$ cat src/rtl/mem_stage.sv
// Memory stage: EX/MEM register, data-memory req/ready access with timeout abort,
// MEM/WB register and the forwarding/stall outputs used by the earlier stages.
module mem_stage #(
  parameter int TIMEOUT_CYCLES = 16,
  parameter int CNT_W          = 5
) (
  input  logic        clk,
  input  logic        rst_n,
  input  logic        flush,
  input  logic [31:0] EX_ALU_result,
  input  logic [31:0] EX_rs2_data,
  input  logic [4:0]  EX_rd,
  input  logic        EX_memread,
  input  logic        EX_memwrite,
  input  logic        EX_memtoreg,
  input  logic        EX_regwrite,
  output logic [31:0] EX_MEM_ALU_result,
  output logic [4:0]  EX_MEM_rd,
  output logic        EX_MEM_regwrite,
  output logic        EX_MEM_memtoreg,
  output logic        dmem_req,
  output logic        dmem_we,
  output logic [31:0] dmem_addr,
  output logic [31:0] dmem_wdata,
  input  logic        dmem_ready,
  input  logic [31:0] dmem_rdata,
  output logic        MEM_stall,
  output logic        MEM_fault,
  output logic [4:0]  MEM_WB_rd,
  output logic        MEM_WB_regwrite,
  output logic [31:0] MEM_WB_result
);

  // Handshake: dmem_req stays high with addr/we/wdata stable until the cycle
  // dmem_ready is sampled high (access completes on that edge) or the wait
  // counter reaches TIMEOUT_CYCLES (access aborted on that edge).
  typedef enum logic {S_IDLE, S_WAIT} state_t;

  state_t             r_state, w_state_nxt;
  logic [CNT_W-1:0]   r_cnt, w_cnt_nxt;

  logic [31:0] r_alu, r_rs2;
  logic [4:0]  r_rd;
  logic        r_memread, r_memwrite, r_memtoreg, r_regwrite;
  logic        r_fault;
  logic [4:0]  r_wb_rd;
  logic        r_wb_rw;
  logic [31:0] r_wb_res;

  logic w_mem_op, w_req, w_abort, w_stall, w_abort_load;

  assign w_mem_op     = r_memread | r_memwrite;
  assign w_abort      = (r_state == S_WAIT) && (r_cnt == CNT_W'(TIMEOUT_CYCLES)) && !dmem_ready;
  assign w_stall      = w_req & ~dmem_ready & ~w_abort;
  // memread+memwrite together behaves as a store, so it is never an aborted load
  assign w_abort_load = w_abort & r_memread & ~r_memwrite;

  always_comb begin
    w_state_nxt = r_state;
    w_cnt_nxt   = r_cnt;
    w_req       = 1'b0;
    case (r_state)
      S_IDLE: begin
        w_req = w_mem_op;
        if (w_mem_op && !dmem_ready) begin
          w_state_nxt = S_WAIT;
          w_cnt_nxt   = CNT_W'(1);
        end
      end
      S_WAIT: begin
        w_req = 1'b1;
        if (dmem_ready || w_abort) begin
          w_state_nxt = S_IDLE;
          w_cnt_nxt   = '0;
        end else begin
          w_cnt_nxt = r_cnt + CNT_W'(1);
        end
      end
      default: begin
        w_state_nxt = S_IDLE;
        w_cnt_nxt   = '0;
      end
    endcase
  end

  always_ff @(posedge clk or negedge rst_n) begin
    if (!rst_n) begin
      r_state <= S_IDLE;
      r_cnt   <= '0;
      r_fault <= 1'b0;
    end else begin
      r_state <= w_state_nxt;
      r_cnt   <= w_cnt_nxt;
      if (w_abort) r_fault <= 1'b1;
    end
  end

  // EX/MEM: hold while stalled (flush ignored), bubble on flush, else capture EX.
  always_ff @(posedge clk or negedge rst_n) begin
    if (!rst_n) begin
      r_alu      <= '0;
      r_rs2      <= '0;
      r_rd       <= '0;
      r_memread  <= 1'b0;
      r_memwrite <= 1'b0;
      r_memtoreg <= 1'b0;
      r_regwrite <= 1'b0;
    end else if (!w_stall) begin
      if (flush) begin
        r_alu      <= '0;
        r_rs2      <= '0;
        r_rd       <= '0;
        r_memread  <= 1'b0;
        r_memwrite <= 1'b0;
        r_memtoreg <= 1'b0;
        r_regwrite <= 1'b0;
      end else begin
        r_alu      <= EX_ALU_result;
        r_rs2      <= EX_rs2_data;
        r_rd       <= EX_rd;
        r_memread  <= EX_memread;
        r_memwrite <= EX_memwrite;
        r_memtoreg <= EX_memtoreg;
        r_regwrite <= EX_regwrite;
      end
    end
  end

  always_ff @(posedge clk or negedge rst_n) begin
    if (!rst_n) begin
      r_wb_rd  <= '0;
      r_wb_rw  <= 1'b0;
      r_wb_res <= '0;
    end else if (w_stall) begin
      r_wb_rd  <= '0;
      r_wb_rw  <= 1'b0;
      r_wb_res <= '0;
    end else begin
      r_wb_rd  <= r_rd;
      r_wb_rw  <= r_regwrite & (r_rd != 5'd0) & ~w_abort_load;
      r_wb_res <= r_memtoreg ? dmem_rdata : r_alu;
    end
  end

  assign EX_MEM_ALU_result = r_alu;
  assign EX_MEM_rd         = r_rd;
  assign EX_MEM_regwrite   = r_regwrite;
  assign EX_MEM_memtoreg   = r_memtoreg;
  assign dmem_req          = w_req;
  assign dmem_we           = r_memwrite;
  assign dmem_addr         = r_alu;
  assign dmem_wdata        = r_rs2;
  assign MEM_stall         = w_stall;
  assign MEM_fault         = r_fault;
  assign MEM_WB_rd         = r_wb_rd;
  assign MEM_WB_regwrite   = r_wb_rw;
  assign MEM_WB_result     = r_wb_res;

endmodule

$ cat config.mk
export PLATFORM = ihp-sg13g2
export DESIGN_NAME = mem_stage
export DESIGN_NICKNAME = d
export VERILOG_FILES = /design/src/rtl/mem_stage.sv
export SDC_FILE = /design/constraint.sdc
export NUM_CORES = 1
export LEC_CHECK = 0
export ABC_AREA = 1
export BUFFER_PORTS_ARGS = -buffer_cell sg13g2_buf_4
export CORE_AREA = 18 18 161 164
export DETAILED_ROUTE_END_ITERATION = 16
export DIE_AREA = 0 0 179 182
export PLACE_DENSITY = 0.85
export SYNTH_ARGS = -nofsm -noshare
export SYNTH_HDL_FRONTEND = slang
export SYNTH_SLANG_ARGS = --single-unit
$ cat constraint.sdc
create_clock -name clk -period 2.3 [get_ports clk]
set_clock_uncertainty 0.2 [all_clocks]
set_input_delay 0.23 -clock clk [delete_from_list [all_inputs] [get_ports clk]]
set_output_delay 0.23 -clock clk [all_outputs]
set_load 0.05 [all_outputs]
### After elaboration in Yosys (flattened, before gate mapping)

Index checks and enable logic that the tools add are counted.

* register bits: 118
* logic and storage cells: 52

* add/sub/neg operators: 1
* equality and inequality tests: 2
* multiplexer cells: 18
* bitwise gates (word level): 12
* reduce and logical (&&, ||, !) cells: 6

Operator list (count)
* 2-to-1 mux 32 bit: 4
* 2-to-1 mux 5 bit: 4
* case mux 5 bit (2 select lines): 1
* 2-to-1 mux 1 bit: 7
* AND 1 bit: 6
* adder 5 x 1 -> 5 bit, second input constant: 1
* equality test 5 bit, second input constant: 1
* inverter 1 bit: 5
* nonzero test 5 bit: 1
* case mux 1 bit (2 select lines): 2
* logical AND 1 bit: 3
* inequality test 2 bit, second input constant: 1
* zero test 1 bit: 1
* logical OR 1 bit: 1
* OR 1 bit: 1

### Depth between registers and ports, before layout

Gate-level depths: netlist of run 1.

* depth in word-level cells: 8
* mapped depth: 10
* mapped depth without buffers: 7

### Least setup slack after synthesis of run 1

OpenSTA, ideal clock, no wires.

* path kind: reg2reg
* from: register r_memwrite (netlist: dmem_we)
* to: register r_alu[18] (netlist: EX_MEM_ALU_result[18])
* data arrival time: 1023 ps
* data required time: 1980 ps
* setup slack: 957 ps
* cell stages (with the launch flop): 7
* buffers on the path: 2
* period minus slack after synthesis: 1343 ps
* cell sequence: dfrbpq_1 > inv_1 > nand3_1 > buf_2 > buf_1 > nand4_1 > nand2_1

* longest elaborated chain between the ends: 4

RTL lines
* start: declaration: line 44 `logic r_memread, r_memwrite, r_memtoreg, r_regwrite;`
* start signal: assignment: line 122 `r_memwrite <= EX_memwrite;`
* OR 1 bit: line 52 `assign w_mem_op = r_memread | r_memwrite;`
* case mux 1 bit (2 select lines): line 62 `case (r_state)`
* named net dmem_req: line 21 `output logic dmem_req,`
* AND 1 bit (2 in series): line 54 `assign w_stall = w_req & ~dmem_ready & ~w_abort;`
* end signal: assignment: line 118 `r_alu <= EX_ALU_result;`
* end: declaration: line 42 `logic [31:0] r_alu, r_rs2;`

The timed path passes the listed nets, and every way through them passes these cells.
A chain may end at the register's enable or synchronous reset.

### Worst setup path in the final report of run 1

* from: input dmem_ready
* to: output MEM_stall

* longest elaborated chain between the ends: 4
* elaborated cells on any way between the ends: 6
* classes of those cells: bitwise: 4; reduce/logical: 2

RTL lines
* start: declaration: line 25 `input logic dmem_ready,`
* zero test 1 bit: line 53 `assign w_abort = (r_state == S_WAIT) && (r_cnt == CNT_W'(TIMEOUT_CYCLES)) && !dmem_ready;`
* logical AND 1 bit: line 53
* inverter 1 bit: line 54
* AND 1 bit (*): line 54
* end: declaration: line 27 `output logic MEM_stall,`

Mark *: on every way between the ends. The rest lies on a longest branch, timed or not.

==> impl_metrics.env, run 1 <==
export IMPL_dr_total_vias=6482
export IMPL_wire_per_inst_um=32.9
export IMPL_dr_pass1_iters=5
export IMPL_critPathCaptureType="output pin"
export IMPL_ant_nets=0
export IMPL_hold_viol=0
export IMPL_dieArea_mm2=0.0326
export IMPL_ys_warn_count=1
export IMPL_synthDistinctLibCells=24
export IMPL_portBuffers=253
export IMPL_setup_violations_final=0
export IMPL_slew_limit_headroom=0.894
export IMPL_period_share=0.874
export IMPL_root_buffer="buf_8"
export IMPL_yosys_register_bits=118
export IMPL_grt_pass1_vias=6573
export IMPL_hpwl_um=22000
export IMPL_drt_total_wl_um=35500
export IMPL_grt_pass1_wl_um=52600
export IMPL_max_clock_path_buffers=3
export IMPL_fin_setup_tns_ns=0
export IMPL_pin_count=254
export IMPL_drt_iter0_drc=568
export IMPL_grt_overflow=0
export IMPL_grt_start_max_net_pins=17
export IMPL_hold_depth=5
export IMPL_h_tree_depth=5
export IMPL_syn_nets=761
export IMPL_vdd_drop_max_mv=20.5
export IMPL_finalPower_uw=7820
export IMPL_antenna_found_initial=0
export IMPL_avgViaCountPerCell=6.01
export IMPL_crit_end="MEM_stall"
export IMPL_hold_path_class="in -> reg"
export IMPL_p_leak_uw=0.399
export IMPL_syn_inst=652
export IMPL_start_util=0.531
export IMPL_die_y_um=182
export IMPL_area_growth_pct=61.2
export IMPL_slew_viol_final=0
export IMPL_violations="fanout limit"
export IMPL_rr_startpoint="r_cnt[0]"
export IMPL_cts_sinks=118
export IMPL_synth_area_mm2=0.0109
export IMPL_cts_resized=0
export IMPL_clk_latency_ns=0.37
export IMPL_nNetsFinal=1180
export IMPL_cts_buffers=49
export IMPL_drive_gt1_frac=0.363
export IMPL_cp_required_ns=1.87
export IMPL_die_w_um=179
export IMPL_fin_crit_ns=2.01
export IMPL_num_tap_cells=0
export IMPL_ys_seq_area_frac=0.531
export IMPL_max_freq_ghz=0.498
export IMPL_clkTransAtPathRegs_ns=0.02
export IMPL_arrival_ns=1.58
export IMPL_tightest_slew_ns=0.265
export IMPL_powerDensity_mw_per_mm2=446
export IMPL_antennaDiodeCount=0
export IMPL_synth_top_flop_cell="dfrbpq_1"
export IMPL_post_route_drc_count=0
export IMPL_rsz0062_at_grt="false"
export IMPL_outcome="complete, but fails checks"
export IMPL_drv_cap=0
export IMPL_critPathLaunchType="input pin"
export IMPL_critPathMaxFanout=8
export IMPL_drv_fanout=1
export IMPL_cts_tree="built"
export IMPL_grt_usage=0.146
export IMPL_rows=38
export IMPL_gp_congestion=0.578
export IMPL_reg2regPathDepth=9
export IMPL_syn_area_per_cell_um2=16.7
export IMPL_rrSetupSlack_ns=0.58
export IMPL_crit_start="dmem_ready"
export IMPL_critPathKind="in -> out"
export IMPL_design_core_area_mm2=0.0205
export IMPL_r2r_end="EX_MEM_ALU_result[17]"
routing by layer:
layer	routed length (µm)	GRT usage
Metal2	18600	0.388
Metal3	13900	0.198
Metal4	2990	0.0177
Metal5	33	0
worst min path at each step:
stage                        from        endpoint  slack, ns
floorplan                r_cnt[4]        r_cnt[4]       0.08
global placement        MEM_fault       MEM_fault        0.1
detailed placement  dmem_wdata[1]   dmem_wdata[1]       0.10
CTS                         flush  dmem_wdata[19]       0.03
global route                flush  dmem_wdata[19]       0.07
finish                      flush  dmem_wdata[19]       0.05
placed cells by master (no fill, tap or decap), drive strengths merged:
| master | count |
|---|---|
| inv | 21 |
| dlygate4sd3 | 107 |
| nor2 | 8 |
| o21ai | 2 |
| buf | 395 |
| dfrbpq | 118 |
| nor2b | 80 |
| nand2 | 230 |
| nor3 | 3 |
| nand3 | 4 |
| xnor2 | 3 |
| a21oi | 34 |
| nand2b | 1 |
| nand4 | 73 |
sequential cells by signal, summed over array words and instances (netlist names):
| name | cells |
|---|---|
| MEM_WB_rd | 5 |
| EX_MEM_memtoreg | 1 |
| MEM_WB_result | 32 |
| MEM_fault | 1 |
| r_cnt | 5 |
| dmem_wdata | 32 |
| EX_MEM_regwrite | 1 |
| dmem_we | 1 |
| r_state | 1 |
| EX_MEM_ALU_result | 32 |
| EX_MEM_rd | 5 |
| MEM_WB_regwrite | 1 |
| r_memread | 1 |
synthesized netlist by cell type, types with 4 or more instances:
cell type,instances,area (µm²)
a21oi_2,10,145
buf_16,7,318
buf_4,4,58.1
buf_8,4,94.3
nand4_1,73,795
a21oi_1,24,218
inv_1,8,43.5
dfrbpq_1,118,5780
nand2_2,72,784
nor2b_1,79,717
buf_1,56,406
buf_2,14,127
nand2_1,158,1150
nand3_1,4,36.3
nor2_1,6,43.5
power by group:
group | switching, µW | internal [µW]
registers | 143 | 3100
logic | 995 | 643
clock network | 868 | 2070
total | 2010 | 5820
final cells by class:
type / count / area (µm²)
repair buffers: 453 / 6100
flip-flops and latches: 118 / 5780
multi-input cells: 438 / 4020
fillers: 633 / 2950
clock buffers: 49 / 1500
inverters: 11 / 68.9
clock inverters: 10 / 54.4
metrics by stage:
| step | instances | setup WS [ns] | instance area (µm²) | utilization | hold WS, ns |
|---|---|---|---|---|---|
| final | 1079 | 0.291 | 17500 | 0.856 | 0.0540 |
| after global placement | 913 | 0.717 | 14200 | 0.695 | 0.0988 |
| after global routing | 1079 | 0.187 | 17500 | 0.856 | 0.0717 |
| after CTS | 1079 | 0.293 | 17500 | 0.856 | 0.0335 |
| after detailed placement | 913 | 0.634 | 14200 | 0.695 | 0.102 |
| after floorplan | 652 | 0.957 | 10900 | - | 0.0816 |
critical path: stages:
cell	delay, ns
dlygate4sd3_1	0.37
buf_4	0.10
inv_4	0.03
buf_1	0.16
nand2_1	0.10
nor2b_2	0.20
buf_1	0.21
buf_4	0.17
what timing repair did:
action,CTS,global route
setup buffers,0,0
hold endpoints to repair,114,0
hold buffers,107,0
cell families after synthesis:
| group | synth area share |
|---|---|
| buffers and inverters | 0.0986 |
| and+or+nand+nor | 0.331 |
| AOI/OAI and AO/OA | 0.0350 |
| xor gates and xnor gates | 0.00400 |
| DFF | 0.531 |
(Power assumes the default switching activity.)
==> run 2, diff against run 1 <==
--- a/config.mk
+++ b/config.mk
@@ -8,6 +8,7 @@
 export ABC_AREA = 1
 export BUFFER_PORTS_ARGS = -buffer_cell sg13g2_buf_4
 export CORE_AREA = 18 18 161 164
+export CTS_BUF_LIST = sg13g2_buf_16
 export DETAILED_ROUTE_END_ITERATION = 16
 export DIE_AREA = 0 0 179 182
 export PLACE_DENSITY = 0.85
==> impl_metrics.env, run 2 (same netlist as run 1, synthesis figures left out) <==
export IMPL_outcome="complete, but fails checks"
export IMPL_violations="fanout limit"
export IMPL_grt_pass1_vias=6660
export IMPL_antennaDiodeCount=0
export IMPL_pin_count=254
export IMPL_ff_latch_area_mm2=0.00578
export IMPL_clkTransAtPathRegs_ns=0.02
export IMPL_combPwrFrac=0.182
export IMPL_clkPwrFrac=0.461
export IMPL_grt_start_max_net_pins=17
export IMPL_arrival_ns=1.64
export IMPL_avgViaCountPerCell=6.34
export IMPL_dieArea_mm2=0.0326
export IMPL_slew_viol_final=0
export IMPL_drv_cap=0
export IMPL_p_int_uw=6840
export IMPL_hold_path_class="in -> reg"
export IMPL_clk_latency_ns=0.29
export IMPL_grt_overflow=0
export IMPL_drt_total_wl_um=39300
export IMPL_vdd_drop_max_mv=16.2
export IMPL_highest_layer="Metal5"
export IMPL_wl_metal2_um=19800
export IMPL_die_w_um=179
export IMPL_max_clock_path_buffers=3
export IMPL_r2r_end="EX_MEM_rd[1]"
export IMPL_wire_per_inst_um=36.7
export IMPL_root_buffer="buf_16"
export IMPL_num_tap_cells=0
export IMPL_cts_sinks=118
export IMPL_critPathKind="in -> out"
export IMPL_finalInstanceArea_mm2=0.0181
export IMPL_fin_crit_ns=2.07
export IMPL_switching_share=0.251
export IMPL_layout_commonest_cell="buf_4"
export IMPL_slew_limit_headroom=0.881
export IMPL_hpwl_um=22000
export IMPL_fin_setup_tns_ns=0
export IMPL_rr_startpoint="r_state"
export IMPL_hold_viol=0
export IMPL_tightest_slew_ns=0.297
export IMPL_postCtsSetupBuffers=0
export IMPL_max_freq_ghz=0.482
export IMPL_wl_metal4_um=4200
export IMPL_p_switching_uw=2290
export IMPL_cts_hold_buf=93
export IMPL_nNetsFinal=1172
export IMPL_grt_pass1_wl_um=55000
export IMPL_whs_ns=0.0119
export IMPL_dr_pass1_iters=5
export IMPL_h_tree_depth=5
export IMPL_hold_path_end="EX_MEM_ALU_result[0]"
export IMPL_cts_buffers=49
export IMPL_critPathMaxFanout=8
export IMPL_critPathLaunchType="input pin"
export IMPL_power_frac_seq=0.357
export IMPL_cp_required_ns=1.87
export IMPL_drive_gt1_frac=0.366
export IMPL_hold_start="EX_ALU_result[0]"
export IMPL_cts_tree="built"
export IMPL_post_route_drc_count=0
export IMPL_dr_total_vias=6790
export IMPL_post_dp_cell_area_mm2=0.0142
export IMPL_area_growth_pct=66.6
export IMPL_cts_resized=0
export IMPL_portBuffers=253
export IMPL_rsz0062_at_grt="false"
export IMPL_hold_depth=4
export IMPL_antenna_found_initial=0
export IMPL_design_core_area_mm2=0.0205
export IMPL_reg2regPathDepth=8
export IMPL_final_cell_mix="buf_4 (253), nand2_1 (158), dfrbpq_1 (118), dlygate4sd3_1 (99), buf_1 (92)"
export IMPL_fin_util=0.885
export IMPL_p_leak_uw=0.397
export IMPL_drv_fanout=1
export IMPL_die_y_um=182
export IMPL_grt_usage=0.154
export IMPL_powerDensity_mw_per_mm2=504
export IMPL_multi_input_area_mm2=0.00402
export IMPL_rows=38
export IMPL_fillers=524
export IMPL_critPathCaptureType="output pin"
export IMPL_period_share=0.902
export IMPL_start_util=0.531
export IMPL_rrSetupSlack_ns=0.53
export IMPL_ant_nets=0
export IMPL_dr_wl_metal3_um=15300
export IMPL_drt_iter0_drc=648
export IMPL_gp_congestion=0.578
export IMPL_setup_violations_final=0
run 2: changes by cell type in the layout (fill, tap and decap cells not counted), sizes merged:
cell,before,now
dlygate4sd3,107,99
run 2: how the worst max path moves through the flow:
stage | slack, ns | start | cells after the start | to
2_1_floorplan | 0.96 | dmem_we | 6 | EX_MEM_ALU_result[18]
3_3_place_gp | 0.72 | dmem_we | 8 | dmem_wdata[25]
3_5_place_dp | 0.63 | r_state | 8 | dmem_wdata[22]
4_1_cts | 0.29 | dmem_ready | 8 | MEM_stall
5_1_grt | 0.17 | dmem_ready | 8 | MEM_stall
6_report | 0.23 | dmem_ready | 8 | MEM_stall
run 2: area by class of cell:
type                    instances  area share
flip-flops and latches        118       0.319
multi-input cells             438       0.222
clock buffers                  49       0.123
repair buffers                445       0.329
clock inverters                10     0.00300
inverters                      11     0.00381
run 2: through the flow:
stage / cells / setup WS [ns] / total power, µW
after detailed placement: 913 / 0.634 / 4710
after CTS: 1065 / 0.291 / 8940
after floorplan: 652 / 0.957 / 4160
after global placement: 913 / 0.717 / 4680
after global routing: 1071 / 0.170 / 9320
final: 1071 / 0.225 / 9130
run 2: power groups by stage:
stage          clock [µW]  sequential [µW]  combinational, µW
2_1_floorplan           0             3590                570
3_3_place_gp            0             3240               1440
3_5_place_dp            0             3250               1470
4_1_cts              4110             3240               1590
5_1_grt              4310             3270               1740
6_report             4210             3260               1660
run 2: layer usage:
layer,global-route usage,vias to the layer above
Metal1,-,3022
Metal2,0.408,3303
Metal3,0.203,459
Metal4,0.0275,6
Metal5,0,-
run 2: critical path, stage by stage:
cell and delay (ns):
dlygate4sd3_1 0.37, buf_4 0.10, inv_4 0.03, buf_1 0.16, nand2_1 0.11, nor2b_2 0.24, buf_1 0.23, buf_4 0.18
==> run 3, diff against run 2 <==
--- a/config.mk
+++ b/config.mk
@@ -7,11 +7,11 @@
 export LEC_CHECK = 0
 export ABC_AREA = 1
 export BUFFER_PORTS_ARGS = -buffer_cell sg13g2_buf_4
-export CORE_AREA = 18 18 161 164
+export CORE_AREA = 18 18 127 210
 export CTS_BUF_LIST = sg13g2_buf_16
 export DETAILED_ROUTE_END_ITERATION = 16
-export DIE_AREA = 0 0 179 182
-export PLACE_DENSITY = 0.85
+export DIE_AREA = 0 0 145 228
+export PLACE_DENSITY = 0.86
 export SYNTH_ARGS = -nofsm -noshare
 export SYNTH_HDL_FRONTEND = slang
 export SYNTH_SLANG_ARGS = --single-unit
==> impl_metrics.env, run 3 (same netlist as run 1, synthesis figures left out) <==
export IMPL_cp_required_ns=2.25
export IMPL_fin_util=0.889
export IMPL_hold_start="EX_ALU_result[7]"
export IMPL_clkTransAtPathRegs_ns=0.02
export IMPL_fin_setup_tns_ns=0
export IMPL_worst_path_largest_cell_delay_ns=0.41
export IMPL_rr_startpoint="r_cnt[0]"
export IMPL_critPathMaxFanout=8
export IMPL_crit_start="dmem_ready"
export IMPL_arrival_ns=1.89
export IMPL_max_freq_ghz=0.517
export IMPL_critPathLaunchType="input pin"
export IMPL_post_place_ws_ns=0.549
export IMPL_slew_viol_final=0
export IMPL_drt_total_wl_um=38500
export IMPL_grt_pass1_vias=6543
export IMPL_post_dp_cell_area_mm2=0.0143
export IMPL_hold_viol=0
export IMPL_outcome="complete, but fails checks"
export IMPL_critPathKind="in -> reg"
export IMPL_layout_commonest_cell="buf_4"
export IMPL_area_growth_pct=67.5
export IMPL_antennaDiodeCount=0
export IMPL_cts_buffers=49
export IMPL_rsz0062_at_grt="false"
export IMPL_cts_tree="built"
export IMPL_ant_nets=0
export IMPL_pin_count=254
export IMPL_dr_total_vias=6776
export IMPL_max_clock_path_buffers=3
export IMPL_powerDensity_mw_per_mm2=499
export IMPL_postCtsSetupBuffers=0
export IMPL_wire_per_inst_um=35.8
export IMPL_rows=50
export IMPL_hold_path_class="in -> reg"
export IMPL_portBuffers=253
export IMPL_dieArea_mm2=0.0331
export IMPL_gp_congestion=0.605
export IMPL_root_buffer="buf_16"
export IMPL_vdd_drop_max_mv=8.46
export IMPL_start_util=0.531
export IMPL_grt_pass1_wl_um=55900
export IMPL_violations="fanout limit"
export IMPL_cp_cell_sequence="dlygate4sd3_1 > buf_4 > inv_4 > nand2_1 > nor2_2 > nand2_2 > nand3_1 > buf_1 > buf_2 > nand2_2 > nand2_1"
export IMPL_whs_ns=0.0148
export IMPL_nNetsFinal=1178
export IMPL_drt_iter0_drc=588
export IMPL_dr_pass1_iters=5
export IMPL_avgViaCountPerCell=6.29
export IMPL_p_leak_uw=0.392
export IMPL_fin_crit_ns=1.93
export IMPL_grt_start_max_net_pins=17
export IMPL_antenna_found_initial=0
export IMPL_setup_ws_ns=0.365
export IMPL_hpwl_um=22900
export IMPL_hold_depth=4
export IMPL_die_w_um=145
export IMPL_num_tap_cells=0
export IMPL_die_y_um=228
export IMPL_finalInstanceArea_mm2=0.0182
export IMPL_grt_overflow=0
export IMPL_cts_sinks=118
export IMPL_h_tree_depth=5
export IMPL_drv_fanout=1
export IMPL_grt_usage=0.159
export IMPL_setup_violations_final=0
export IMPL_design_core_area_mm2=0.0205
export IMPL_drive_gt1_frac=0.368
export IMPL_post_route_drc_count=0
export IMPL_critPathCaptureType="flop"
export IMPL_slew_limit_headroom=0.797
export IMPL_drv_cap=0
export IMPL_reg2regPathDepth=9
export IMPL_final_cell_mix="buf_4 (253), nand2_1 (158), dfrbpq_1 (118), dlygate4sd3_1 (103), buf_1 (90)"
export IMPL_period_share=0.841
export IMPL_slowest_stage="nand3_1"
export IMPL_clk_latency_ns=0.28
export IMPL_tightest_slew_ns=0.509
[run 3: cell count changes in the layout (fill, tap and decap cells not counted)]
cell / before / now
dlygate4sd3_1: 99 / 103
buf_2: 1 / 4
buf_1: 92 / 90
buf_8: 0 / 1
[run 3: worst max-delay path: cells and delay by family]
kind,cells,cell delay [ns]
and+or+nand+nor,6,0.67
buffers and inverters,5,0.98
[run 3: timing repair]
item | CTS | global route
hold endpoints to repair | 105 | 1
hold buffers | 102 | 1
endpoints found under the setup margin | 0 | 0
resized for setup | 0 | 0
[run 3: through the flow]
stage / power, µW / std cells
after floorplan: 4160 / 652
after global placement: 4690 / 915
after detailed placement: 4730 / 915
after CTS: 8990 / 1076
after global routing: 9300 / 1077
final: 9100 / 1077
[run 3: layer usage]
| layer | track usage | wire [µm] | vias up |
|---|---|---|---|
| Metal4 | 0.0376 | 4360 | 0 |
| Metal2 | 0.438 | 19900 | 3272 |
| Metal3 | 0.197 | 14200 | 459 |
| Metal5 | 0 | 0 | - |
| Metal1 | - | - | 3045 |
[run 3: where the power goes]
group          internal (µW)  total [µW]  switching, µW
logic                    646        1670           1020
registers               3110        3250            142
clock network           3090        4180           1090
[run 3: area by class of cell]
cell class | count | area [µm²]
Timing Repair Buffer | 451 | 6070
Inverter | 11 | 68.9
Multi-Input combinational cell | 438 | 4020
Fill cell | 521 | 2280
Sequential cell | 118 | 5780
Clock buffer | 49 | 2220
Clock inverter | 10 | 54.4
[run 3: path summary, 6_finish.rpt]
path	slack, ns	end
max	0.37	EX_MEM_ALU_result[16]
min	0.01	EX_MEM_ALU_result[7]
max reg2reg	0.54	EX_MEM_ALU_result[16]
min reg2reg	0.10	dmem_wdata[16]
max in group asynchronous	0.88	MEM_WB_result[24]
min in group asynchronous	0.33	dmem_wdata[13]
